## config.mk

```make
export PLATFORM = ihp-sg13g2
export DESIGN_NAME = memory_tester
export DESIGN_NICKNAME = d
export VERILOG_FILES = /design/src/rtl/memory_tester.sv
export SDC_FILE = /design/constraint.sdc
export NUM_CORES = 1
export LEC_CHECK = 0
export BUFFER_PORTS_ARGS = -buffer_cell sg13g2_buf_4
export CAP_MARGIN = 10
export CORE_MARGIN = 25
export CORE_UTILIZATION = 65
export DETAILED_ROUTE_END_ITERATION = 16
export PLACE_DENSITY = 0.86
export SETUP_SLACK_MARGIN = 0.4
export SYNTH_ARGS = -nofsm -noshare
export SYNTH_HDL_FRONTEND = slang
export SYNTH_SLANG_ARGS = --single-unit
```

## constraint.sdc

```tcl
create_clock -name clk -period 1.92 [get_ports clk]
set_input_delay 0.384 -clock clk [delete_from_list [all_inputs] [get_ports clk]]
set_output_delay 0.384 -clock clk [all_outputs]
set_load 0.005 [all_outputs]
```

## src/rtl/memory_tester.sv

```systemverilog
// ============================================================================
// Module      : memory_tester
// Description : Load bytes into a source memory, stream them through an
//               internal synchronous FIFO into a destination memory.
// Revision    : 1.0 - initial release
// ============================================================================
`default_nettype none

module memory_tester #(
  parameter int DATA_W     = 8,
  parameter int MEM_DEPTH  = 16,
  parameter int FIFO_DEPTH = 8
) (
  input  logic              clk,
  input  logic              rst_n,
  input  logic [DATA_W-1:0] port_A,
  input  logic              W_en,
  input  logic              s_sig,
  input  logic              R_en,
  output logic [DATA_W-1:0] port_D,
  output logic              fifo_full,
  output logic              fifo_empty,
  output logic              done
);

  localparam int c_ADDR_W = $clog2(MEM_DEPTH);
  localparam int c_IDX_W  = c_ADDR_W + 1;
  localparam int c_PTR_W  = $clog2(FIFO_DEPTH) + 1;

  localparam logic [c_IDX_W-1:0] c_MEM_END = c_IDX_W'(MEM_DEPTH);
  localparam logic [c_IDX_W-1:0] c_IDX_ONE = c_IDX_W'(1);
  localparam logic [c_PTR_W-1:0] c_PTR_ONE = c_PTR_W'(1);

  logic [DATA_W-1:0]  Feature_Memory [MEM_DEPTH];
  logic [DATA_W-1:0]  Weight_Memory  [MEM_DEPTH];
  logic [DATA_W-1:0]  r_fifo         [FIFO_DEPTH];

  logic [c_IDX_W-1:0] r_wr_cnt;
  logic [c_IDX_W-1:0] r_src_idx;
  logic [c_IDX_W-1:0] r_dst_idx;
  logic [c_PTR_W-1:0] r_wptr;
  logic [c_PTR_W-1:0] r_rptr;
  logic [DATA_W-1:0]  r_port_d;
  logic               r_done;

  logic               w_empty;
  logic               w_full;
  logic               w_load;
  logic               w_push;
  logic               w_pop;
  logic [DATA_W-1:0]  w_fifo_head;

  // Extra pointer MSB distinguishes a full buffer from an empty one
  assign w_empty = (r_wptr == r_rptr);
  assign w_full  = (r_wptr[c_PTR_W-1] != r_rptr[c_PTR_W-1]) &&
                   (r_wptr[c_PTR_W-2:0] == r_rptr[c_PTR_W-2:0]);

  assign w_load      = W_en && (r_wr_cnt < c_MEM_END);
  assign w_push      = s_sig && !w_full && (r_src_idx < r_wr_cnt);
  assign w_pop       = R_en && !w_empty && (r_dst_idx < c_MEM_END);
  assign w_fifo_head = r_fifo[r_rptr[c_PTR_W-2:0]];

  always_ff @(posedge clk or negedge rst_n) begin
    if (!rst_n) begin
      r_wr_cnt  <= '0;
      r_src_idx <= '0;
      r_dst_idx <= '0;
      r_wptr    <= '0;
      r_rptr    <= '0;
      r_port_d  <= '0;
      r_done    <= 1'b0;
      for (int i = 0; i < MEM_DEPTH; i++) begin
        Feature_Memory[i] <= '0;
        Weight_Memory[i]  <= '0;
      end
    end else begin
      if (w_load) begin
        Feature_Memory[r_wr_cnt[c_ADDR_W-1:0]] <= port_A;
        r_wr_cnt <= r_wr_cnt + c_IDX_ONE;
      end
      if (w_push) begin
        r_src_idx <= r_src_idx + c_IDX_ONE;
        r_wptr    <= r_wptr + c_PTR_ONE;
      end
      if (w_pop) begin
        Weight_Memory[r_dst_idx[c_ADDR_W-1:0]] <= w_fifo_head;
        r_port_d  <= w_fifo_head;
        r_dst_idx <= r_dst_idx + c_IDX_ONE;
        r_rptr    <= r_rptr + c_PTR_ONE;
        if (r_dst_idx == c_MEM_END - c_IDX_ONE)
          r_done <= 1'b1;
      end
    end
  end

  // FIFO storage needs no reset: pointers alone decide which slots are valid
  always_ff @(posedge clk) begin
    if (w_push)
      r_fifo[r_wptr[c_PTR_W-2:0]] <= Feature_Memory[r_src_idx[c_ADDR_W-1:0]];
  end

  assign port_D     = r_port_d;
  assign fifo_full  = w_full;
  assign fifo_empty = w_empty;
  assign done       = r_done;

endmodule

`default_nettype wire

```

==> results of run 1 <==
==> flip-flops by register name (all words and copies together), names as in the netlist, 4 cells and up <==
name and count:
Feature_Memory 128, port_D 8, r_dst_idx 5, r_fifo 64, r_rptr 4, r_src_idx 5
r_wptr 4, r_wr_cnt 5
==> kinds of logic (layout without fill, tap and decap cells) <==
family          count (synthesis)  count (layout)
flops                         224             224
xor+xnor                       24              24
mux                           242             242
buf+inv                        87             172
other cells                     1              64
simple gates                   97              97
compound gates                 51              51
==> area by class of cell <==
type / count / area [um^2] / share of cell area
repair buffers: 131 / 1254 / 0.05894
inverters: 8 / 47.17 / 0.002218
flip-flops and latches: 224 / 10990 / 0.5165
tie cells: 64 / 464.5 / 0.02184
clock buffers: 33 / 1388 / 0.06526
multi-input cells: 414 / 7131 / 0.3352
==> worst min-delay path by stage <==
stage	cells past startpoint	end	from	slack, ns
finish	1	r_dst_idx[1]	r_dst_idx[1]	0.28
global route	2	Feature_Memory[105]	port_A[1]	0.27
detailed placement	1	r_dst_idx[1]	r_dst_idx[1]	0.27
CTS	2	Feature_Memory[103]	port_A[7]	0.27
global placement	1	r_dst_idx[1]	r_dst_idx[1]	0.27
floorplan	1	r_dst_idx[1]	r_dst_idx[1]	0.26
==> placed cells by master (no fill, tap or decap) <==
cell type and count:
nor3_2 1, and4_2 1, inv_2 2, nand3_1 8, nand2b_1 5, buf_4 29
dfrbpq_1 217, o21ai_1 3, a221oi_1 1, xor2_1 10, buf_16 28, mux4_1 49
and2_1 8, a21o_1 1, nand2_2 7, a21oi_2 5, buf_1 83, mux2_1 193
and3_1 1, buf_2 15, a22oi_1 12, xnor2_1 14, nand4_1 12, nand2_1 7
nor2b_2 4, a21oi_1 29, inv_1 6, nor2b_1 18, buf_8 9, tiehi 64
dfrbpq_2 7, or2_1 2, nor2_1 23
==> where the power goes <==
group | internal [mW] | total, mW | switching, mW
Clock | 2.30 | 3.56 | 1.27
Combinational | 3.00 | 5.05 | 2.05
Sequential | 9.15 | 10.0 | 0.892
Total | 14.4 | 18.7 | 4.21
==> stage by stage <==
step,worst slack [ns],utilization
2_1_floorplan,0.6499,-
3_3_place_gp,0.2980,0.6763
3_5_place_dp,0.2807,0.6763
4_1_cts,0.4070,0.7257
5_1_grt,0.3673,0.7318
6_report,0.4802,0.7318
==> layer usage <==
| layer | up-vias | share of wire | track usage | wire length, um |
|---|---|---|---|---|
| Metal5 | - | 0 | 0 | 0 |
| Metal4 | 0 | 0.024 | 0 | 727 |
| Metal3 | 121 | 0.41 | 0.1219 | 12600 |
| Metal2 | 2958 | 0.56 | 0.2207 | 17190 |
| Metal1 | 3085 | - | - | - |
==> repair_timing <==
| action | CTS | global route |
|---|---|---|
| hold endpoints to repair | 0 | 0 |
| setup buffers | 4 | 8 |
| gates resized for setup | 5 | 16 |
| pin swaps | 2 | 6 |
| setup endpoints to repair | 60 | 65 |
| cloned | 0 | 0 |
==> flow_summary_export.csv, run 1 <==
group,metric,value,unit
outcome,status,"finished, final reports clean",
cts,clock_path_buffers,3,
die,start_util,0.6599,
setup_path,critical_path_depth,6,
synth,netlist.area_leader.share,0.5721,
setup_path,critPathTopFamily,"multiplexers",
detailed_routing,num_vias,6164,
pwr,p_leak,660.7,nW
setup_path,rr_worst_depth,6,
synth,synth_area_leaders,"dfrbpq_1, mux2_1, mux4_1, buf_8, a21oi_1",
die,die-area,0.04919,mm^2
setup_path,required,2.10,ns
synth,synth-seq-area-share,0.5721,
detailed_routing,ant_nets,0,
synth,synth_cell_types,32,
synth,synth_mux_area_frac,0.2799,
synth,synth.most_common_cell,"dfrbpq_1",
synth,synthSimpleGateAreaFrac,0.04635,
pwr,irDropWorstVdd,0.01407,V
setup_path,crit_start,"r_src_idx[1]",
setup_path,arrival,1.62,ns
die,core,0.02907,mm^2
setup_path,crit_slowest_cell,"dfrbpq_2",
setup_path,cp-end-kind,"register",
sta,drv_fanout,0,
cts,numClockSinks,224,
synth,synth_cells,726,
grt,grt_max_degree,9,
pwr,p_per_area,877.1,mW/mm^2
setup_path,cp_cell_sequence,"buf_1 > mux4_1 > a21oi_1 > a221oi_1 > buf_2 > mux2_1",
die,num_io_pins,24,
final_layout,final_cells,874,
placement,postPlaceCellArea,0.01966,mm^2
setup_path,endpoint,"r_fifo[2][3]",
detailed_routing,drt_iter0_drc,343,
grt,antenna_found_initial,0,
final_layout,fillCellCount,1077,
detailed_routing,wl_per_cell,34.91,um
die,row_count,45,
sta,worst_clock_skew,0.007425,ns
sta,worst_pin_slew,0.3876,ns
sta,max_slew_margin,0.8454,
synth,yosys_warnings,1,
detailed_routing,first_pass_iters,5,
final_layout,final_cell_area,0.02127,mm^2
min_path,hold_path.class,"register to register",
sta,fin_tns_setup,0,ns
cts,cts_made_buffers,33,
synth,netlist_top_cells_count,"dfrbpq_1, mux2_1, mux4_1",
final_layout,drive_gt1_frac,0.1236,
placement,routabilityCongestion,0.4783,
grt,grt_pass1_vias,6560,
synth,synth_seq_cells,224,
synth,synth_flop_cell,"dfrbpq_1",
synth,synth_compound_area_frac,0.02684,
job,drv_cap,0,
setup_path,r2r_setup_slack,0.48,ns
synth,synth_comb_area_leader,"multiplexers",
detailed_routing,wl,30.51,mm
cts,cts_hold_buffers,0,
setup_path,path_buf_inv,2,
setup_path,worstSetupPathType,"register to register",
synth,synthXorXnorAreaFrac,0.01816,
sta,finalSetupViolCount,0,
cts,clkLatencyLatePin,0.31,ns
setup_path,critPathLaunchType,"register",
setup_path,cpPeakStageDelay,0.29,ns
placement,dp_cells,829,
sta,rsz0062_at_grt,"no",
sta,fin_crit_sh,0.7499,
pwr,total_power,18.66,mW
die,tapCellCount,0,
placement,dp_hpwl,21.85,mm
detailed_routing,drc_errors,0,
cts,cts_root_buf,"buf_8",
sta,hold_violations,0,
cts,cts_tree,"done",
cts,h-tree-depth,2,
setup_path,crit_fanout,8,
sta,fin_hold_ws,0.2772,ns
sta,period_needed,1.440,ns
synth,avgSynthCellArea,26.42,um^2
placement,io_buffers,23,
synth,syn-cell-area,0.01918,mm^2
final_layout,synthToLayoutAreaGrowth,10.89,%
grt,overflow,0,
final_layout,nNetsFinal,889,
sta,timing.fmax,694.5,MHz
die,die_h,221.8,um
detailed_routing,via_per_inst,7.053,
die,fp.dieW,221.8,um
cts,clkTransAtPathRegs,0.03,ns
grt,grt_pass1_wl,47.43,mm
setup_path,r2r-end,"r_fifo[2][3]",
sta,drv_slew,0,
setup_path,rr_startpoint,"r_src_idx[1]",
grt,grt_use_total,0.08293,
synth,synth_largest_area_cell,"dfrbpq_1",
final_layout,antenna_cells,0,
Power figures use the tool's default switching activity.
==> inputs of run 2 (changes only) <==
--- a/config.mk
+++ b/config.mk
@@ -5,12 +5,13 @@
 export SDC_FILE = /design/constraint.sdc
 export NUM_CORES = 1
 export LEC_CHECK = 0
+export ABC_AREA = 1
 export BUFFER_PORTS_ARGS = -buffer_cell sg13g2_buf_4
 export CAP_MARGIN = 10
 export CORE_MARGIN = 25
-export CORE_UTILIZATION = 65
+export CORE_UTILIZATION = 61
 export DETAILED_ROUTE_END_ITERATION = 16
-export PLACE_DENSITY = 0.86
+export PLACE_DENSITY = 0.82
 export SETUP_SLACK_MARGIN = 0.4
 export SYNTH_ARGS = -nofsm -noshare
 export SYNTH_HDL_FRONTEND = slang
==> constraint.sdc (replaced) <==
create_clock -name clk -period 1.5 [get_ports clk]
set_input_delay 0.3 -clock clk [delete_from_list [all_inputs] [get_ports clk]]
set_output_delay 0.3 -clock clk [all_outputs]
set_load 0.005 [all_outputs]
==> run 2 against run 1 <==
Net effect: total power is 1.7% higher; worst hold slack worse by 0.078 ns; setup slack worse by 0.44 ns; routed wire length is 40% higher; final cell count is 68% higher; first-iteration DRC count is 130% higher; clock power is 30% higher; sequential cell count stayed put; synthesized cell count is 65% higher; critical path depth is 6 higher; area after synthesis is 0.85% higher; critical path type unchanged; critical endpoint is now r_wptr[2]; largest power group unchanged.
==> flow_summary_export.csv, run 2 <==
group,metric,value,unit
placement,dp_cells,1370,
synth,syn-cell-area,0.01935,mm^2
cts,cts_tree,"done",
cts,cts_hold_buffers,0,
detailed_routing,num_vias,9681,
sta,rsz0062_at_grt,"yes",
grt,grt_pass1_vias,9155,
final_layout,top_register,"Feature_Memory",
setup_path,arrival,1.61,ns
cts,cts_root_buf,"buf_8",
grt,grt_max_degree,9,
detailed_routing,first_pass_iters,5,
detailed_routing,via_per_inst,6.608,
setup_path,r2r-end,"r_wptr[2]",
placement,dp_hpwl,28.24,mm
min_path,hold_path.class,"input port to register",
cts,h-tree-depth,2,
sta,worst_pin_slew,0.3095,ns
die,start_util,0.6264,
sta,timing.fmax,686.8,MHz
synth,synth_cell_types,30,
cts,clkLatencyLatePin,0.30,ns
setup_path,critPathTopFamily,"simple AND/OR/NAND/NOR gates",
final_layout,largest_register_ffs,128,
die,row_count,46,
pwr,irDropWorstVdd,0.01835,V
final_layout,final_cell_area,0.02379,mm^2
synth,synth_cells,1199,
synth,netlist_top_cells_count,"nand2_1, dfrbpq_1, o21ai_1",
placement,routabilityCongestion,0.5057,
job,drv_cap,0,
final_layout,final_cell_mix,"nand2_1, dfrbpq_1, o21ai_1, buf_1, nand3_1",
final_layout,mostFrequentLayoutCell,"nand2_1",
setup_path,r2r_setup_slack,0.04,ns
sta,hold_violations,0,
synth,synth-seq-area-share,0.5673,
detailed_routing,ant_nets,0,
synth,yosys_warnings,1,
sta,worst_slack,0.04397,ns
setup_path,path_buf_inv,3,
die,die-area,0.05202,mm^2
grt,antenna_found_initial,0,
detailed_routing,wl_per_cell,29.20,um
final_layout,multi_input_area,0.007481,mm^2
sta,drv_fanout,0,
pwr,p_leak,648.5,nW
placement,dpl_worst_slack,-0.01300,ns
synth,synth_seq_cells,224,
setup_path,cp_cell_sequence,"buf_2 > nor2_1 > o21ai_1 > nand2_2 > nand2_2 > nand2_2 > nand2_2 > nor2_2 > buf_1 > buf_1 > nand2_1 > xnor2_1",
setup_path,cpPeakStageDelay,0.22,ns
synth,synth_largest_area_cell,"dfrbpq_1",
min_path,hold_start,"port_A[5]",
detailed_routing,drt_iter0_drc,781,
synth,netlist.area_leader.share,0.5673,
synth,synth_flop_cell,"dfrbpq_1",
final_layout,drive_gt1_frac,0.2082,
grt,grt_pass1_wl,62.08,mm
setup_path,rr_worst_depth,12,
placement,postPlaceCellArea,0.02069,mm^2
sta,period_needed,1.456,ns
final_layout,antenna_cells,0,
pwr,p_per_area,797.4,mW/mm^2
setup_path,worstSetupPathType,"register to register",
sta,fin_crit_sh,0.9707,
cts,clock_path_buffers,3,
outcome,status,"finished, final reports clean",
die,tapCellCount,0,
setup_path,crit_fanout,7,
grt,overflow,0,
cts,clkTransAtPathRegs,0.03,ns
cts,cts_made_buffers,33,
final_layout,synthToLayoutAreaGrowth,22.97,%
final_layout,seq_area,0.01100,mm^2
setup_path,crit_slowest_cell,"dfrbpq_2",
placement,io_buffers,23,
synth,avgSynthCellArea,16.13,um^2
synth,synth_area_leaders,"dfrbpq_1, nand2_1, o21ai_1, nand3_1, a21oi_1",
final_layout,final_util,0.7703,
detailed_routing,drc_errors,0,
setup_path,rr_startpoint,"r_src_idx[0]",
cts,numClockSinks,224,
setup_path,cp-end-kind,"register",
die,fp.dieW,228.1,um
setup_path,path_common_cell,"nand2_2",
sta,max_slew_margin,0.8766,
setup_path,critPathLaunchType,"register",
setup_path,required,1.65,ns
die,core,0.03088,mm^2
final_layout,fillCellCount,1122,
grt,grt_use_total,0.1011,
final_layout,final_cells,1465,
detailed_routing,wl,42.78,mm
die,die_h,228.1,um
min_path,hold_path_depth,3,
sta,finalSetupViolCount,0,
sta,fin_tns_setup,0,ns
die,num_io_pins,24,
min_path,hold_end,"Feature_Memory[53]",
sta,worst_clock_skew,0.007088,ns
synth,synth.most_common_cell,"nand2_1",
final_layout,nNetsFinal,1480,
sta,drv_slew,0,
run 2: routing by layer:
layer | up-vias | track usage | wire, um
Metal1 | 4603 | - | -
Metal3 | 589 | 0.1537 | 17730
Metal5 | - | 0.001479 | 285
Metal4 | 26 | 0.005424 | 4020
Metal2 | 4463 | 0.2549 | 20750
run 2: area by class of cell:
cell class	instances	area share
multi-input combinational	823	0.3145
inverter	74	0.02052
tie	64	0.01953
clock buffer	33	0.05835
timing repair buffer	247	0.1249
sequential	224	0.4622
run 2: cells by family after synthesis:
logic type / count (synthesis) / share of synthesized area
other: 1 / 0.0003752
AO/OA/AOI/OAI: 270 / 0.1308
buffers and inverters: 151 / 0.06444
flip-flops: 224 / 0.5673
XOR/XNOR: 17 / 0.01276
AND/OR/NAND/NOR: 533 / 0.2215
multiplexers: 3 / 0.002814
run 2: tightest hold or removal path: stages:
cell and delay, ns:
buf_4 0.06, inv_1 0.05, o21ai_1 0.06
run 2: worst max-delay path by stage:
stage	startpoint	end	slack, ns	cells after the start
4_1_cts	r_src_idx[0]	r_fifo[4][5]	0.18	10
2_1_floorplan	r_rptr[0]	r_fifo[5][2]	0.35	10
6_report	r_src_idx[0]	r_wptr[2]	0.04	12
3_5_place_dp	r_src_idx[0]	r_fifo[5][5]	-0.01	10
3_3_place_gp	r_src_idx[0]	r_fifo[6][5]	0.03	11
5_1_grt	r_src_idx[0]	r_wptr[2]	-0.009	12
run 2: through the flow:
step                total power [mW]  hold slack, ns
floorplan                      11.93          0.2616
global placement               13.17          0.2739
detailed placement             13.29          0.2782
CTS                            18.42          0.1952
global route                   19.53          0.1945
finish                         18.97          0.1991
run 2: repair_timing:
item / in CTS / in global routing
resized for setup: 152 / 87
pin swaps: 32 / 49
setup buffers: 39 / 23
endpoints found under the setup margin: 209 / 200
run 2: power by group:
| group | total, mW | internal (mW) | switching (mW) |
|---|---|---|---|
| combinational | 4.69 | 1.88 | 2.81 |
| sequential | 9.66 | 9.30 | 0.360 |
| clock | 4.62 | 2.94 | 1.68 |
==> inputs of run 3 (changes only) <==
--- a/config.mk
+++ b/config.mk
@@ -9,9 +9,10 @@
 export BUFFER_PORTS_ARGS = -buffer_cell sg13g2_buf_4
 export CAP_MARGIN = 10
 export CORE_MARGIN = 25
-export CORE_UTILIZATION = 61
+export CORE_UTILIZATION = 62
+export CTS_BUF_LIST = sg13g2_buf_4
 export DETAILED_ROUTE_END_ITERATION = 16
-export PLACE_DENSITY = 0.82
+export PLACE_DENSITY = 0.83
 export SETUP_SLACK_MARGIN = 0.4
 export SYNTH_ARGS = -nofsm -noshare
 export SYNTH_HDL_FRONTEND = slang
==> run 3 against run 2 <==
Net effect: clock skew increased by 0.022 ns; utilization increased by 3.0 points; via count increased by 19%; largest power group unchanged; setup slack got worse by 0.11 ns; die area decreased by 1.3%; the flow now finishes with violations (negative setup slack).
==> flow_summary_export.csv, run 3 (synthesized netlist as in run 2, its figures left out) <==
group,metric,value,unit
setup_path,crit_slowest_cell,"dfrbpq_2",
grt,grt_pass1_wl,70.86,mm
detailed_routing,num_vias,11484,
die,num_io_pins,24,
detailed_routing,drc_errors,0,
detailed_routing,ant_nets,0,
setup_path,worstSetupPathType,"register to register",
sta,timing.fmax,639.0,MHz
pwr,p_per_area,751.4,mW/mm^2
setup_path,cp-end-kind,"register",
cts,cts_tree,"done",
cts,cts_root_buf,"buf_4",
setup_path,critPathLaunchType,"register",
setup_path,path_buf_inv,3,
setup_path,cpPeakStageDelay,0.27,ns
setup_path,critPathTopFamily,"simple AND/OR/NAND/NOR gates",
final_layout,synthToLayoutAreaGrowth,26.75,%
sta,worst_clock_skew,0.02946,ns
die,die_h,226.6,um
sta,drv_fanout,0,
sta,worst_slack,-0.06503,ns
placement,dpl_worst_slack,-0.004894,ns
grt,grt_max_degree,9,
grt,overflow,0,
pwr,p_leak,612.6,nW
outcome,status,"complete, but fails checks",
sta,fin_crit_sh,1.043,
placement,dp_hpwl,28.90,mm
min_path,hold_path_depth,3,
detailed_routing,wl,56.09,mm
setup_path,rr_startpoint,"r_src_idx[0]",
sta,fin_hold_ws,0.1150,ns
placement,routabilityCongestion,0.4833,
detailed_routing,drt_iter0_drc,1440,
sta,finalSetupViolCount,14,
final_layout,largest_register_ffs,128,
setup_path,required,1.78,ns
final_layout,mostFrequentLayoutCell,"nand2_1",
cts,clkLatencyLatePin,0.40,ns
min_path,hold_end,"Feature_Memory[67]",
setup_path,r2r-end,"r_fifo[2][2]",
setup_path,path_common_cell,"nand2_2",
setup_path,r2r_setup_slack,-0.07,ns
final_layout,final_cell_mix,"nand2_1, dfrbpq_1, o21ai_1, buf_1, nand3_1",
die,core,0.03063,mm^2
placement,dp_cells,1371,
die,start_util,0.6316,
sta,max_slew_margin,0.8565,
outcome,failed_checks,"negative setup slack",
grt,grt_pass1_vias,9809,
detailed_routing,wl_per_cell,35.73,um
placement,io_buffers,23,
cts,clkTransAtPathRegs,0.06,ns
setup_path,crit_fanout,7,
final_layout,top_register,"Feature_Memory",
die,die-area,0.05137,mm^2
sta,rsz0062_at_grt,"yes",
die,row_count,46,
final_layout,drive_gt1_frac,0.2522,
cts,clock_path_buffers,3,
final_layout,antenna_cells,0,
pwr,p_clk_frac,0.156,
min_path,hold_path.class,"input port to register",
pwr,irDropWorstVdd,0.01197,V
min_path,hold_start,"port_A[3]",
die,tapCellCount,0,
die,fp.dieW,226.6,um
final_layout,final_cells,1570,
detailed_routing,via_per_inst,7.315,
grt,grt_use_total,0.1190,
pwr,p_comb_frac,0.318,
cts,cts_made_buffers,47,
sta,period_needed,1.565,ns
pwr,intPower,12.98,mW
job,drv_cap,0,
setup_path,arrival,1.85,ns
cts,numClockSinks,224,
cts,h-tree-depth,3,
setup_path,rr_worst_depth,12,
pwr,net-switching-power,5.448,mW
pwr,total_power,18.42,mW
pwr,swShare,0.2957,
sta,drv_slew,0,
detailed_routing,first_pass_iters,5,
sta,hold_violations,0,
sta,fin_tns_setup,-0.3314,ns
grt,antenna_found_initial,0,
sta,worst_pin_slew,0.3598,ns
pwr,power_frac_seq,0.526,
setup_path,cp_cell_sequence,"nor2_2 > o21ai_1 > nand2_2 > nand2_2 > nand2_2 > nand3_1 > buf_1 > nor2b_2 > buf_1 > buf_2 > nand3_1 > nand2_1",
final_layout,nNetsFinal,1565,
run 3: power by group through the flow:
| stage | clock, mW | sequential (mW) | combinational (mW) |
|---|---|---|---|
| finish | 2.87 | 9.69 | 5.86 |
| global route | 3.05 | 9.71 | 6.14 |
| CTS | 2.68 | 9.60 | 4.83 |
| detailed placement | 0 | 9.71 | 3.65 |
| global placement | 0 | 9.69 | 3.58 |
| floorplan | 0 | 9.53 | 2.40 |
run 3: metal layers:
| layer | wire length [um] | GRT usage | vias up |
|---|---|---|---|
| Metal1 | - | - | 4795 |
| Metal2 | 24370 | 0.3027 | 5380 |
| Metal5 | 356 | 0.0006765 | - |
| Metal3 | 21950 | 0.1727 | 1257 |
| Metal4 | 9418 | 0.01580 | 52 |
run 3: worst max path at each step:
stage               cells past startpoint      endpoint         start  slack, ns
floorplan                              10  r_fifo[5][2]     r_rptr[0]       0.35
global placement                        9  r_fifo[5][4]  r_src_idx[0]       0.02
detailed placement                      9  r_fifo[5][4]  r_src_idx[0]     -0.005
CTS                                     6    fifo_empty     r_wptr[1]       0.17
global route                           12  r_dst_idx[2]     r_wptr[2]      -0.12
finish                                 12  r_fifo[2][2]  r_src_idx[0]      -0.07
run 3: repair_timing:
item | in CTS | in global routing
hold buffers | 0 | 0
pin swaps | 74 | 57
setup buffers | 77 | 55
setup endpoints to repair | 214 | 214
gates resized for setup | 235 | 114
run 3: through the flow:
step                      instance area, um^2  utilization
after floorplan                         19820            -
after global routing                    24520       0.8005
after global placement                  20770       0.6781
after detailed placement                20770       0.6781
final                                   24520       0.8005
after CTS                               23360       0.7628
run 3: layout make-up:
cell class | instances | area (um^2)
Sequential cell | 224 | 11000
Inverter | 74 | 475.4
Clock inverter | 18 | 121.6
Timing Repair Buffer | 318 | 4151
Clock buffer | 49 | 711.2
Fill cell | 974 | 6111
Multi-Input combinational cell | 823 | 7595
Tie cell | 64 | 464.5
run 3: tightest hold or removal path: cells and delay by family:
| family | cells | cell delay [ns] |
|---|---|---|
| buffers and inverters | 2 | 0.11 |
| AOI/OAI and AO/OA | 1 | 0.07 |
